[src/rtl/multicycle_ctrl.sv]
// Multicycle CPU control FSM with byte-serial instruction fetch.
// Waits on mem_ready in fetch and data-memory states; flags undecodable opcodes in DECODE.
module multicycle_ctrl #(
   parameter int WORD_BYTES = 4,
   parameter bit EN_BNE     = 1'b1
) (
   input  logic                  clk,
   input  logic                  rst,
   input  logic [5:0]            op,
   input  logic                  zero,
   input  logic                  mem_ready,
   output logic                  memread,
   output logic                  memwrite,
   output logic                  alusrca,
   output logic                  memtoreg,
   output logic                  iord,
   output logic                  pcen,
   output logic                  regwrite,
   output logic                  regdst,
   output logic [1:0]            pcsource,
   output logic [1:0]            alusrcb,
   output logic [1:0]            aluop,
   output logic [WORD_BYTES-1:0] irwrite,
   output logic [3:0]            current_state,
   output logic [1:0]            fetch_idx,
   output logic                  illegal_op
);

   typedef enum logic [3:0] {
      S_FETCH   = 4'b0001,
      S_BNEEX   = 4'b0010,
      S_DECODE  = 4'b0101,
      S_MEMADR  = 4'b0110,
      S_LBRD    = 4'b0111,
      S_LBWR    = 4'b1000,
      S_SBWR    = 4'b1001,
      S_RTYPEEX = 4'b1010,
      S_RTYPEWR = 4'b1011,
      S_BEQEX   = 4'b1100,
      S_JEX     = 4'b1101,
      S_ADDIEX  = 4'b1110,
      S_ADDIWR  = 4'b1111
   } state_t;

   localparam logic [5:0] OP_LB    = 6'b100000;
   localparam logic [5:0] OP_SB    = 6'b101000;
   localparam logic [5:0] OP_RTYPE = 6'b000000;
   localparam logic [5:0] OP_BEQ   = 6'b100100;
   localparam logic [5:0] OP_J     = 6'b100010;
   localparam logic [5:0] OP_ADDI  = 6'b001000;
   localparam logic [5:0] OP_BNE   = 6'b100101;

   localparam logic [1:0] LAST_BEAT = 2'(WORD_BYTES - 1);

   state_t     state, state_nx;
   logic [1:0] idx_nx;

   always_ff @(posedge clk or negedge rst) begin
      if (!rst) begin
         state     <= S_FETCH;
         fetch_idx <= 2'd0;
      end else begin
         state     <= state_nx;
         fetch_idx <= idx_nx;
      end
   end

   assign current_state = state;

   always_comb begin
      state_nx   = state;
      idx_nx     = fetch_idx;
      memread    = 1'b0;
      memwrite   = 1'b0;
      alusrca    = 1'b0;
      memtoreg   = 1'b0;
      iord       = 1'b0;
      pcen       = 1'b0;
      regwrite   = 1'b0;
      regdst     = 1'b0;
      pcsource   = 2'b00;
      alusrcb    = 2'b00;
      aluop      = 2'b00;
      irwrite    = '0;
      illegal_op = 1'b0;
      unique case (state)
         S_FETCH: begin
            memread = 1'b1;
            alusrcb = 2'b01;
            // rst gates the write strobes so nothing lands while reset is held
            if (mem_ready && rst) begin
               pcen    = 1'b1;
               irwrite = WORD_BYTES'(1) << fetch_idx;
               if (fetch_idx == LAST_BEAT) begin
                  idx_nx   = 2'd0;
                  state_nx = S_DECODE;
               end else begin
                  idx_nx = fetch_idx + 2'd1;
               end
            end
         end
         S_DECODE: begin
            alusrcb = 2'b11;
            case (op)
               OP_LB, OP_SB: state_nx = S_MEMADR;
               OP_RTYPE:     state_nx = S_RTYPEEX;
               OP_BEQ:       state_nx = S_BEQEX;
               OP_J:         state_nx = S_JEX;
               OP_ADDI:      state_nx = S_ADDIEX;
               OP_BNE: begin
                  if (EN_BNE) begin
                     state_nx = S_BNEEX;
                  end else begin
                     illegal_op = 1'b1;
                     state_nx   = S_FETCH;
                  end
               end
               default: begin
                  illegal_op = 1'b1;
                  state_nx   = S_FETCH;
               end
            endcase
         end
         S_MEMADR: begin
            alusrca  = 1'b1;
            alusrcb  = 2'b10;
            state_nx = (op == OP_SB) ? S_SBWR : S_LBRD;
         end
         S_LBRD: begin
            memread = 1'b1;
            iord    = 1'b1;
            if (mem_ready) state_nx = S_LBWR;
         end
         S_LBWR: begin
            regwrite = 1'b1;
            memtoreg = 1'b1;
            state_nx = S_FETCH;
         end
         S_SBWR: begin
            memwrite = 1'b1;
            iord     = 1'b1;
            if (mem_ready) state_nx = S_FETCH;
         end
         S_RTYPEEX: begin
            alusrca  = 1'b1;
            aluop    = 2'b10;
            state_nx = S_RTYPEWR;
         end
         S_RTYPEWR: begin
            regwrite = 1'b1;
            regdst   = 1'b1;
            state_nx = S_FETCH;
         end
         S_BEQEX, S_BNEEX: begin
            alusrca  = 1'b1;
            aluop    = 2'b01;
            pcsource = 2'b01;
            pcen     = (state == S_BEQEX) ? zero : ~zero;
            state_nx = S_FETCH;
         end
         S_JEX: begin
            pcsource = 2'b10;
            pcen     = 1'b1;
            state_nx = S_FETCH;
         end
         S_ADDIEX: begin
            alusrca  = 1'b1;
            alusrcb  = 2'b10;
            state_nx = S_ADDIWR;
         end
         S_ADDIWR: begin
            regwrite = 1'b1;
            state_nx = S_FETCH;
         end
         default: begin
            state_nx = S_FETCH;
            idx_nx   = 2'd0;
         end
      endcase
   end

endmodule

[config.mk]
export PLATFORM = asap7
export DESIGN_NAME = multicycle_ctrl
export DESIGN_NICKNAME = d
export VERILOG_FILES = /design/src/rtl/multicycle_ctrl.sv
export SDC_FILE = /design/constraint.sdc
export NUM_CORES = 1
export LEC_CHECK = 0
export BUFFER_PORTS_ARGS = -buffer_cell BUFx2_ASAP7_75t_R
export CAP_MARGIN = 20
export CORE_MARGIN = 1
export CORE_UTILIZATION = 30
export CORNER = WC
export CTS_BUF_LIST = BUFx8_ASAP7_75t_R
export CTS_CLUSTER_SIZE = 8
export DETAILED_ROUTE_END_ITERATION = 12
export MAX_ROUTING_LAYER = M5
export PLACE_DENSITY = 0.56
export SKIP_CTS_REPAIR_TIMING = 1
export SLEW_MARGIN = 40
export SYNTH_ARGS = -nofsm -noshare
export SYNTH_HDL_FRONTEND = slang
export SYNTH_SLANG_ARGS = --single-unit
[constraint.sdc]
# times in ps, capacitances in fF
create_clock -name clk -period 360 [get_ports clk]
set_input_delay 36 -clock clk [delete_from_list [all_inputs] [get_ports clk]]
set_output_delay 36 -clock clk [all_outputs]
set_load 1 [all_outputs]
---- Yosys cells after proc, flatten, opt, wreduce, memory -nomap -nowiden ----
Index checks and enable logic that the tools add are counted.
operators by class
  $add $sub $neg .......................... 1
  multiply operators ...................... 0
  divide/modulo/power cells ............... 0
  magnitude comparators ................... 0
  equality and inequality tests ........... 24
  shift-type cells ........................ 1
  muxes and demuxes ....................... 27
  bitwise logic cells ..................... 2
  reduce and logical (&&, ||, !) cells .... 13
operator list
  cell                 count
  $eq 4x4->1 const B   8
  $eq 6x6->1 const B   5
  $mux 4               7
  $pmux 4 s7           1
  $pmux 4 s6           1
  $eq 4x3->1 const B   3
  $pmux 2 s2           3
  $reduce_or 12->1     1
  $mux 1               11
  $reduce_or 2->1      5
  $ne 2x2->1 const B   4
  $reduce_or 7->1      1
  $eq 6x4->1 const B   1
  $logic_not 6->1      1
  $pmux 2 s3           1
  $reduce_or 5->1      1
  $eq 4x1->1 const B   1
  $eq 4x2->1 const B   1
  $mux 2               2
  $reduce_and 4->1     1
  $shl 1x2->4 const A  1
  $pmux 1 s3           1
  $reduce_or 3->1      1
  $add 2x1->2 const B  1
  4 further kinds      5
word-level totals
  register bits ........................... 6
  latch bits .............................. 0
  memory bits (writable) .................. 0
  bits in read-only memories .............. 0
  input port bits ......................... 10
  output and inout port bits .............. 25
  word-level logic and storage cells ...... 70
  memories ................................ 0

---- Longest topological paths before layout ----
Gate-level depths: netlist of run 1.
  depth in word-level cells ............... 4
  mapped depth ............................ 6
  gate-level depth less buffers ........... 5

---- Worst setup path before layout of run 1 ----
OpenSTA, ideal clock, no wires.
  path type ............................... register -> register
  from .................................... register state[2], in the netlist current_state[2]
  to ...................................... register state[3], in the netlist current_state[3]
  library setup time ...................... 34.6 ps
  data arrival time ....................... 339.2 ps
  data required time ...................... 325.4 ps
  setup slack ............................. -13.8 ps
  stages on the path, launching flop included .. 6
  path buffers ............................ 0
  period minus slack after synthesis ...... 373.8 ps
  cells stage by stage .................... DFFASRHQNx1 AND2x4 AND3x1 AND2x2 OR2x2 OA31x2
between the ends
  longest elaborated chain between the ends .. 3
  elaborated cells on any way between the ends .. 13
  classes of those cells .................. 11 x eq/ne; 1 x mux; 1 x reduce/logical
RTL lines
  item                                line  RTL
  start: declaration                  55    state_t state, state_nx;
  start signal: assignment            63    state <= state_nx;
  $eq 4x1->1 (tied with other cells)  86    unique case (state)
  $ne 2x2->1 (no line)                --
  $reduce_and 4->1 (no line)          --
Parallel ways exist; a longest one is shown, timed or not.
A chain may end at the register's enable or synchronous reset.

---- Final worst setup path of run 1 ----
  from .................................... register state[2], in the netlist current_state[2]
  to ...................................... output port irwrite[2]
between the ends
  longest elaborated chain between the ends .. 2
RTL lines
  item              line  RTL
  $eq 4x1->1        86
  $mux 4            86
  end: declaration  23    output logic [WORD_BYTES-1:0] irwrite,
Every way passes these cells.

==> results of run 1 <==
## logic make-up after synthesis
logic type      Yosys count
simple gates             56
buf+inv                  24
flops                     6
compound gates           36
other cells               1
## per-layer routing
metal,global-route usage (%),part of all wire [%]
M2,12.2,41
M3,11.3,50
M4,0.817,5.1
M5,1.37,2.7
M6,-,0
M7,-,0
## final timing paths
check,to
worst max-delay path,irwrite[2]
worst min-delay path,fetch_idx[0]
worst max register to register,current_state[3]
worst min register to register,fetch_idx[1]
max in group asynchronous,current_state[0]
min in group clk,current_state[2]
## cell type report
type / count / area [sq um]
tie cells: 6 / 0.262
inverters: 14 / 0.773
flip-flops and latches: 6 / 2.27
multi-input cells: 92 / 9.37
well taps: 48 / 1.40
repair buffers: 66 / 5.35
fillers: 250 / 22.7
clock buffers: 3 / 0.525
## report_power, final
part           switching (W)  internal (W)  total (W)
registers         0.00000449     0.0000241  0.0000286
logic              0.0000868      0.000107   0.000194
clock network     0.00000553     0.0000220  0.0000275
## registers in the layout, indices dropped and copies added (netlist names)
signal	cells
current_state	4
fetch_idx	2
## through the flow
step           instances  instance area (sq um)  hold WS, ps  utilization [%]
6_report             235                   20.0        0.985             46.8
5_1_grt              235                   20.0         2.87             46.8
4_1_cts              219                   18.3        -21.9             42.9
3_5_place_dp         216                   17.8         38.4             41.7
3_3_place_gp         216                   17.8         37.9             41.7
2_1_floorplan        128                   13.5        -6.84                -
## cell usage in the layout, fill, tap and decap left out, types with 4 or more instances in the layout
master and n:
AND2x2 11, AND3x1 13, AND4x1 4, AO21x1 5
BUFx2 51, BUFx3 9, BUFx6f 5, DFFASRHQNx1 6
INVx1 9, NOR2x1 7, OA21x2 13, OAI21x1 6
OR3x1 4, OR4x1 6, TIEHIx1 6
## critical path: stages, from the launching register on
cell         delay [ps]
DFFASRHQNx1          90
BUFx6f               39
AND2x4               30
AND3x2               51
AND2x4               37
AND3x1               37
BUFx2                29
==> impl_metrics.ini, run 1 <==
[detailed_routing]
vias = 1346
wirelength_um = 332
post_drt_wl_per_cell_um = 1.41
wl_m4_um = 17
firstDrtPassIters = 2
drtAntennaViolNets = 0
via_per_inst = 5.73
route.m3.wl_um = 167
drtIter0Drc = 27
drc_errors = 0
drt-m2-wl_um = 137

[grt]
grt_max_degree = 16
grt_pass1_vias = 1235
globalRouteOverflowTotal = 0
grt_pass1_wl_um = 534
track_usage_pct = 6.95

[logic_synthesis]
synth.most_common_cell = AND3x1
synth-xor-area-share_pct = 0
synthSimpleGateAreaFrac_pct = 39.2
synth_comb_area_leader = simple AND/OR/NAND/NOR gates
synth_ff_type = DFFASRHQNx1
ys_types = 31
synth_top_area_cell = DFFASRHQNx1
synth_top_area_share_pct = 17.1
yosysWarnings = 1
postSynth.asyncResetShare_pct = 100
synthesis.area_sq_um = 13.3
synth_fa_ha_area_share_pct = 0
synthCells = 123
syn_avg_cell_area_sq_um = 0.108
seq_area_frac_synth_pct = 17.1
ys_ff_latch = 6
synth_commonest_cells = AND3x1, OA21x2, AND2x2, INVx1
synthTopCellsByArea = DFFASRHQNx1, OA21x2, AND3x1
synth_compound_area_share_pct = 30.8

[power]
peakVddDrop_uv = 2490
p_leak_nw = 269
fin_total_pwr_w = 0.000250
power_density_nw_per_um2 = 12500

[place]
dp_hpwl_um = 278
pre_cts_ws_ps = 1.92
portBuffers = 34
place_congestion = 0.534

[setup_path]
r2r_cells = 6
reg2reg_setup_slack_ps = -3
startpoint = current_state[2]
crit_arrival_ps = 372
startpoint_type = flip-flop
path_max_fanout = 6
required_ps = 324
critPathCaptureType = output pin
worstReg2RegStart = current_state[2]
crit_type = reg -> out

[outcome]
violations = negative setup slack
status = finished with violations

[clock_network]
cts.clk_slew.worst_paths_ps = 14
cts_made_buffers = 3
cts_max_level = 1
clockBufferDepth = 2
cts.sinks = 6
clk_latency_ps = 57
cts_tree = done
root_buffer = BUFx8

[final_layout]
area_growth_pct = 50.3
nets = 199
antenna_cells = 0
layout-drive-gt1-share_pct = 58.8

[sta]
fin_crit_ps = 408
finalSetupTns_ps = -365
rsz0062_at_grt = yes
hold_violations = 0
slew_headroom_pct = 78.0
worstMarginPinSlew_ps = 70.3
fmax_ghz = 2.45
setup_ws_ps = -48.1
finalClockSkew_ps = 0.892
finalSetupViolations = 13
slew_viol_final = 0
min_period_over_period_pct = 113

[floorplan]
rows = 24
die_y_um = 8.65
die_x_um = 8.65
ios = 35
core-area_sq_um = 42.7
initial_core_util_pct = 31.1
dieArea_sq_um = 74.9

[run]
cap_viol_max_count = 0

[hold_path]
hold_class = in -> async
Power figures use the tool's default switching activity.
==> run 2, diff against run 1 <==
--- a/config.mk
+++ b/config.mk
@@ -10,5 +10,4 @@
 export CORE_MARGIN = 1
-export CORE_UTILIZATION = 30
+export CORE_UTILIZATION = 40
 export CORNER = WC
-export CTS_BUF_LIST = BUFx8_ASAP7_75t_R
 export CTS_CLUSTER_SIZE = 8
@@ -16,3 +15,3 @@
 export MAX_ROUTING_LAYER = M5
-export PLACE_DENSITY = 0.56
+export PLACE_DENSITY = 0.7
 export SKIP_CTS_REPAIR_TIMING = 1
--- a/constraint.sdc
+++ b/constraint.sdc
@@ -4,2 +4,2 @@
 set_output_delay 36 -clock clk [all_outputs]
-set_load 1 [all_outputs]
+set_load 2 [all_outputs]
==> run 2 against run 1 <==
Compared with the run above: the run still ends with negative setup slack unresolved; total power grew 6.0%; non-clock buffer count grew 1; wire length grew 1.8%; die area shrank 20%; global-route usage grew 1.3 points; fmax grew 2.1%; register-to-register slack lost 28 ps; utilization grew 17 points; worst setup slack gained 8.2 ps; sequential cell count is the same; sequential power grew 2%; hold slack gained 2.4 ps; critical path type unchanged.
==> impl_metrics.ini, run 2 (synthesis gave the netlist of run 1 again) <==
[detailed_routing]
top_layer = M5
firstDrtPassIters = 3
drtIter0Drc = 16
via_per_inst = 5.87
drc_errors = 0
wirelength_um = 338
wl_m4_um = 36
post_drt_wl_per_cell_um = 1.47
route.m3.wl_um = 175
vias = 1349
drtAntennaViolNets = 0
drt-m2-wl_um = 113

[floorplan]
die_x_um = 7.76
ios = 35
initial_core_util_pct = 40.9
core-area_sq_um = 32.5
rows = 21
dieArea_sq_um = 60.2
die_y_um = 7.76

[setup_path]
required_ps = 324
reg2reg_setup_slack_ps = -31
critPathCaptureType = output pin
startpoint = current_state[3]
r2r_cells = 8
crit_type = reg -> out
crit_arrival_ps = 364
startpoint_type = flip-flop
worstReg2RegStart = current_state[1]
r2r_end = current_state[3]
path_max_fanout = 6

[final_layout]
multi_input_area_sq_um = 9.59
seq_area_sq_um = 2.27
layout-drive-gt1-share_pct = 59.0
layout_common_cells = BUFx2, BUFx3, AND3x1, OA21x2, BUFx6f
area_growth_pct = 55.5
largest_reg_flops = 4
layout_commonest_cell = BUFx2
antenna_cells = 0
fill_cells = 166
nets = 200

[clock_network]
clk_latency_ps = 53
cts_tree = done
root_buffer = BUFx2
clockBufferDepth = 2
cts.clk_slew.worst_paths_ps = 20
cts_made_buffers = 3
cts.sinks = 6
cts_max_level = 1

[place]
pre_cts_ws_ps = -14.2
portBuffers = 34
place_congestion = 0.525
dp_hpwl_um = 254

[grt]
globalRouteOverflowTotal = 0
grt_pass1_wl_um = 495
grt_pass1_vias = 1221
grt_max_degree = 16
track_usage_pct = 8.27

[sta]
finalClockSkew_ps = 3.52
slew_headroom_pct = 75.5
min_period_over_period_pct = 111
setup_ws_ps = -39.9
hold_violations = 0
worstMarginPinSlew_ps = 78.4
fmax_ghz = 2.50
rsz0062_at_grt = yes
finalSetupViolations = 16
slew_viol_final = 0
fin_crit_ps = 400

[run]
cap_viol_max_count = 0

[hold_path]
hold_class = in -> async

[power]
power_density_nw_per_um2 = 12800
peakVddDrop_uv = 8630
fin_total_pwr_w = 0.000265
p_leak_nw = 304

[outcome]
status = finished with violations
violations = negative setup slack
run 2: changes by cell type in the layout (fill, tap and decap cells not counted):
cell     delta
INVx3       -1
INVx6       +1
BUFx6f      +7
BUFx8       -3
BUFx12f     +1
BUFx2      -14
AND2x2      -2
BUFx3      +10
AND2x4      +2
AND3x4      +1
AND3x2      -1
run 2: how the worst max path moves through the flow:
stage	end	slack, ps
2_1_floorplan	current_state[3]	-9
3_3_place_gp	current_state[3]	-11
3_5_place_dp	current_state[3]	-14
4_1_cts	pcen	-66
5_1_grt	pcen	-51
6_report	pcen	-40
run 2: routing by layer:
metal / track usage, % / vias to the layer above
M1: - / 557
M5: 2.62 / 0
M2: 13.1 / 697
M3: 13.8 / 79
M4: 1.19 / 16
M6: - / 0
M7: - / -
run 2: final cells by class:
type / instances / area share, %
inverter: 14 / 3.95
sequential: 6 / 11.0
multi-input combinational: 92 / 46.4
timing repair buffer: 67 / 30.3
tie: 6 / 1.27
clock buffer: 3 / 1.06
tap: 42 / 5.93
run 2: critical path: stages (launching register included):
cell	delay, ps
DFFASRHQNx1	116
BUFx6f	46
AND3x4	43
AND2x4	32
OR3x1	41
BUFx3	31
run 2: per-stage QoR:
step           std cells  utilization [%]  cell area, sq um  setup TNS [ps]  hold slack [ps]
2_1_floorplan        128                -              13.5           -12.4            -6.84
3_3_place_gp         210             54.3              17.6           -48.4             36.9
3_5_place_dp         210             54.3              17.6           -61.5             37.0
4_1_cts              213             54.9              17.8            -751            -20.8
5_1_grt              230             63.7              20.7            -565             2.11
6_report             230             63.7              20.7            -392             3.35
run 2: report_power, final:
part / internal, W / leakage [nW] / switching (W)
sequential: 0.0000241 / 14.0 / 0.00000525
combinational: 0.000124 / 287 / 0.0000993
clock: 0.00000656 / 2.83 / 0.00000527
==> run 3, diff against run 2 <==
- CORE_ASPECT_RATIO: default -> 0.9
- PLACE_DENSITY: 0.7 -> 0.67
- clock period: 360 -> 410 ps (I/O delays scaled with it)
==> run 3 against run 2 <==
Compared with the run above: clock power is 13% lower; count of clock-buffer cells in the layout unchanged; non-clock buffer count fell by 10; cell count shrank 6.1%; highest routed layer unchanged; sequential cell count unchanged; total power shrank 24%; first-iteration DRC count rose by 140%; sequential share of layout area rose by 1.2 points; the flow still finishes with violations (negative setup slack); final area down 9.5%; clock skew decreased by 0.56 ps; wire length is 8.9% lower.
==> impl_metrics.ini, run 3 (synthesis gave the netlist of run 1 again) <==
[outcome]
status = finished with violations
violations = negative setup slack

[floorplan]
die_y_um = 7.47
ios = 35
die_x_um = 8.07
rows = 19
core-area_sq_um = 31.0
dieArea_sq_um = 60.3
initial_core_util_pct = 42.8

[place]
place_congestion = 0.517
dp_hpwl_um = 244
portBuffers = 34
pre_cts_ws_ps = 15.8

[clock_network]
clockBufferDepth = 2
cts_tree = done
cts.sinks = 6
root_buffer = BUFx2
cts.clk_slew.worst_paths_ps = 19
cts_max_level = 1
cts_made_buffers = 3
clk_latency_ps = 52

[sta]
rsz0062_at_grt = yes
slew_headroom_pct = 71.5
min_period_over_period_pct = 102
setup_ws_ps = -8.78
hold_violations = 0
worstMarginPinSlew_ps = 91.3
fmax_ghz = 2.39
finalSetupViolations = 1
slew_viol_final = 0
finalClockSkew_ps = 2.95
fin_crit_ps = 419

[setup_path]
crit_arrival_ps = 378
required_ps = 369
r2r_end = current_state[3]
path_max_fanout = 5
critPathCaptureType = output pin
startpoint_type = flip-flop
crit_type = reg -> out
r2r_cells = 6
worstReg2RegStart = current_state[2]
reg2reg_setup_slack_ps = 11

[detailed_routing]
drtIter0Drc = 38
post_drt_wl_per_cell_um = 1.43
vias = 1302
drc_errors = 0
wirelength_um = 308
drtAntennaViolNets = 0
firstDrtPassIters = 2
via_per_inst = 6.03

[final_layout]
layout_commonest_cell = BUFx2
nets = 190
fill_cells = 186
layout-drive-gt1-share_pct = 56.7
final_util_pct = 60.2
layout_common_cells = BUFx2, AND3x1, OA21x2
area_growth_pct = 40.7
largest_reg_flops = 4
antenna_cells = 0

[run]
cap_viol_max_count = 0

[grt]
grt_pass1_vias = 1091
globalRouteOverflowTotal = 0
grt_pass1_wl_um = 506
grt_max_degree = 16
track_usage_pct = 8.02

[power]
peakVddDrop_uv = 2560
p_leak_nw = 250
power_density_nw_per_um2 = 10800
fin_total_pwr_w = 0.000203

[hold_path]
hold_class = in -> async
-- run 3: cell types whose count changed in the layout (fill, tap and decap cells not counted), sizes merged --
| cell | before | now |
|---|---|---|
| BUF | 70 | 60 |
-- run 3: final cells by class --
class                      instances  area [sq um]  share of cell area (%)
timing repair buffer              57          4.52                    24.2
tap                               38          1.11                    5.93
multi-input combinational         92          9.54                    51.0
inverter                          14         0.773                    4.13
tie                                6         0.262                    1.40
sequential                         6          2.27                    12.2
clock buffer                       3         0.219                    1.17
-- run 3: worst max-delay path by stage --
| stage | start | slack, ps | cells after the start | endpoint |
|---|---|---|---|---|
| 6_report | current_state[2] | -9 | 6 | pcen |
| 5_1_grt | current_state[2] | -23 | 6 | pcen |
| 4_1_cts | current_state[2] | -39 | 5 | irwrite[1] |
| 3_5_place_dp | current_state[1] | 16 | 5 | current_state[3] |
| 3_3_place_gp | current_state[2] | 18 | 5 | current_state[3] |
| 2_1_floorplan | current_state[2] | 36 | 5 | current_state[3] |
-- run 3: routing by layer --
metal / wire, um / global-route usage [%] / up-vias / share of wire (%)
M5: 13 / 2.49 / 0 / 4.2
M4: 15 / 0.880 / 17 / 4.9
M1: - / - / 537 / -
M3: 149 / 11.4 / 64 / 48
M7: 0 / - / - / 0
M6: 0 / - / 0 / 0
M2: 130 / 15.1 / 684 / 42
-- run 3: power by group --
| group | switching [W] | total, W | internal (W) |
|---|---|---|---|
| clock network | 0.00000450 | 0.0000103 | 0.00000576 |
| registers | 0.00000846 | 0.0000296 | 0.0000211 |
| logic | 0.0000757 | 0.000163 | 0.0000868 |
| total | 0.0000887 | 0.000203 | 0.000114 |
-- run 3: critical path: stages (launching register included) --
cell,delay [ps]
DFFASRHQNx1,110
BUFx3,47
INVx5,13
AND2x4,27
OA211x2,54
OR3x1,43
BUFx3,31
-- run 3: metrics by stage --
stage | hold slack [ps] | instances | cell area [sq um] | setup TNS (ps)
final | 8.63 | 216 | 18.7 | -8.78
after detailed placement | 42.6 | 197 | 16.7 | 0
after floorplan | -1.84 | 128 | 13.5 | 0
after global routing | 7.47 | 216 | 18.7 | -41.5
after CTS | -14.0 | 200 | 16.9 | -204
after global placement | 42.3 | 197 | 16.7 | 0
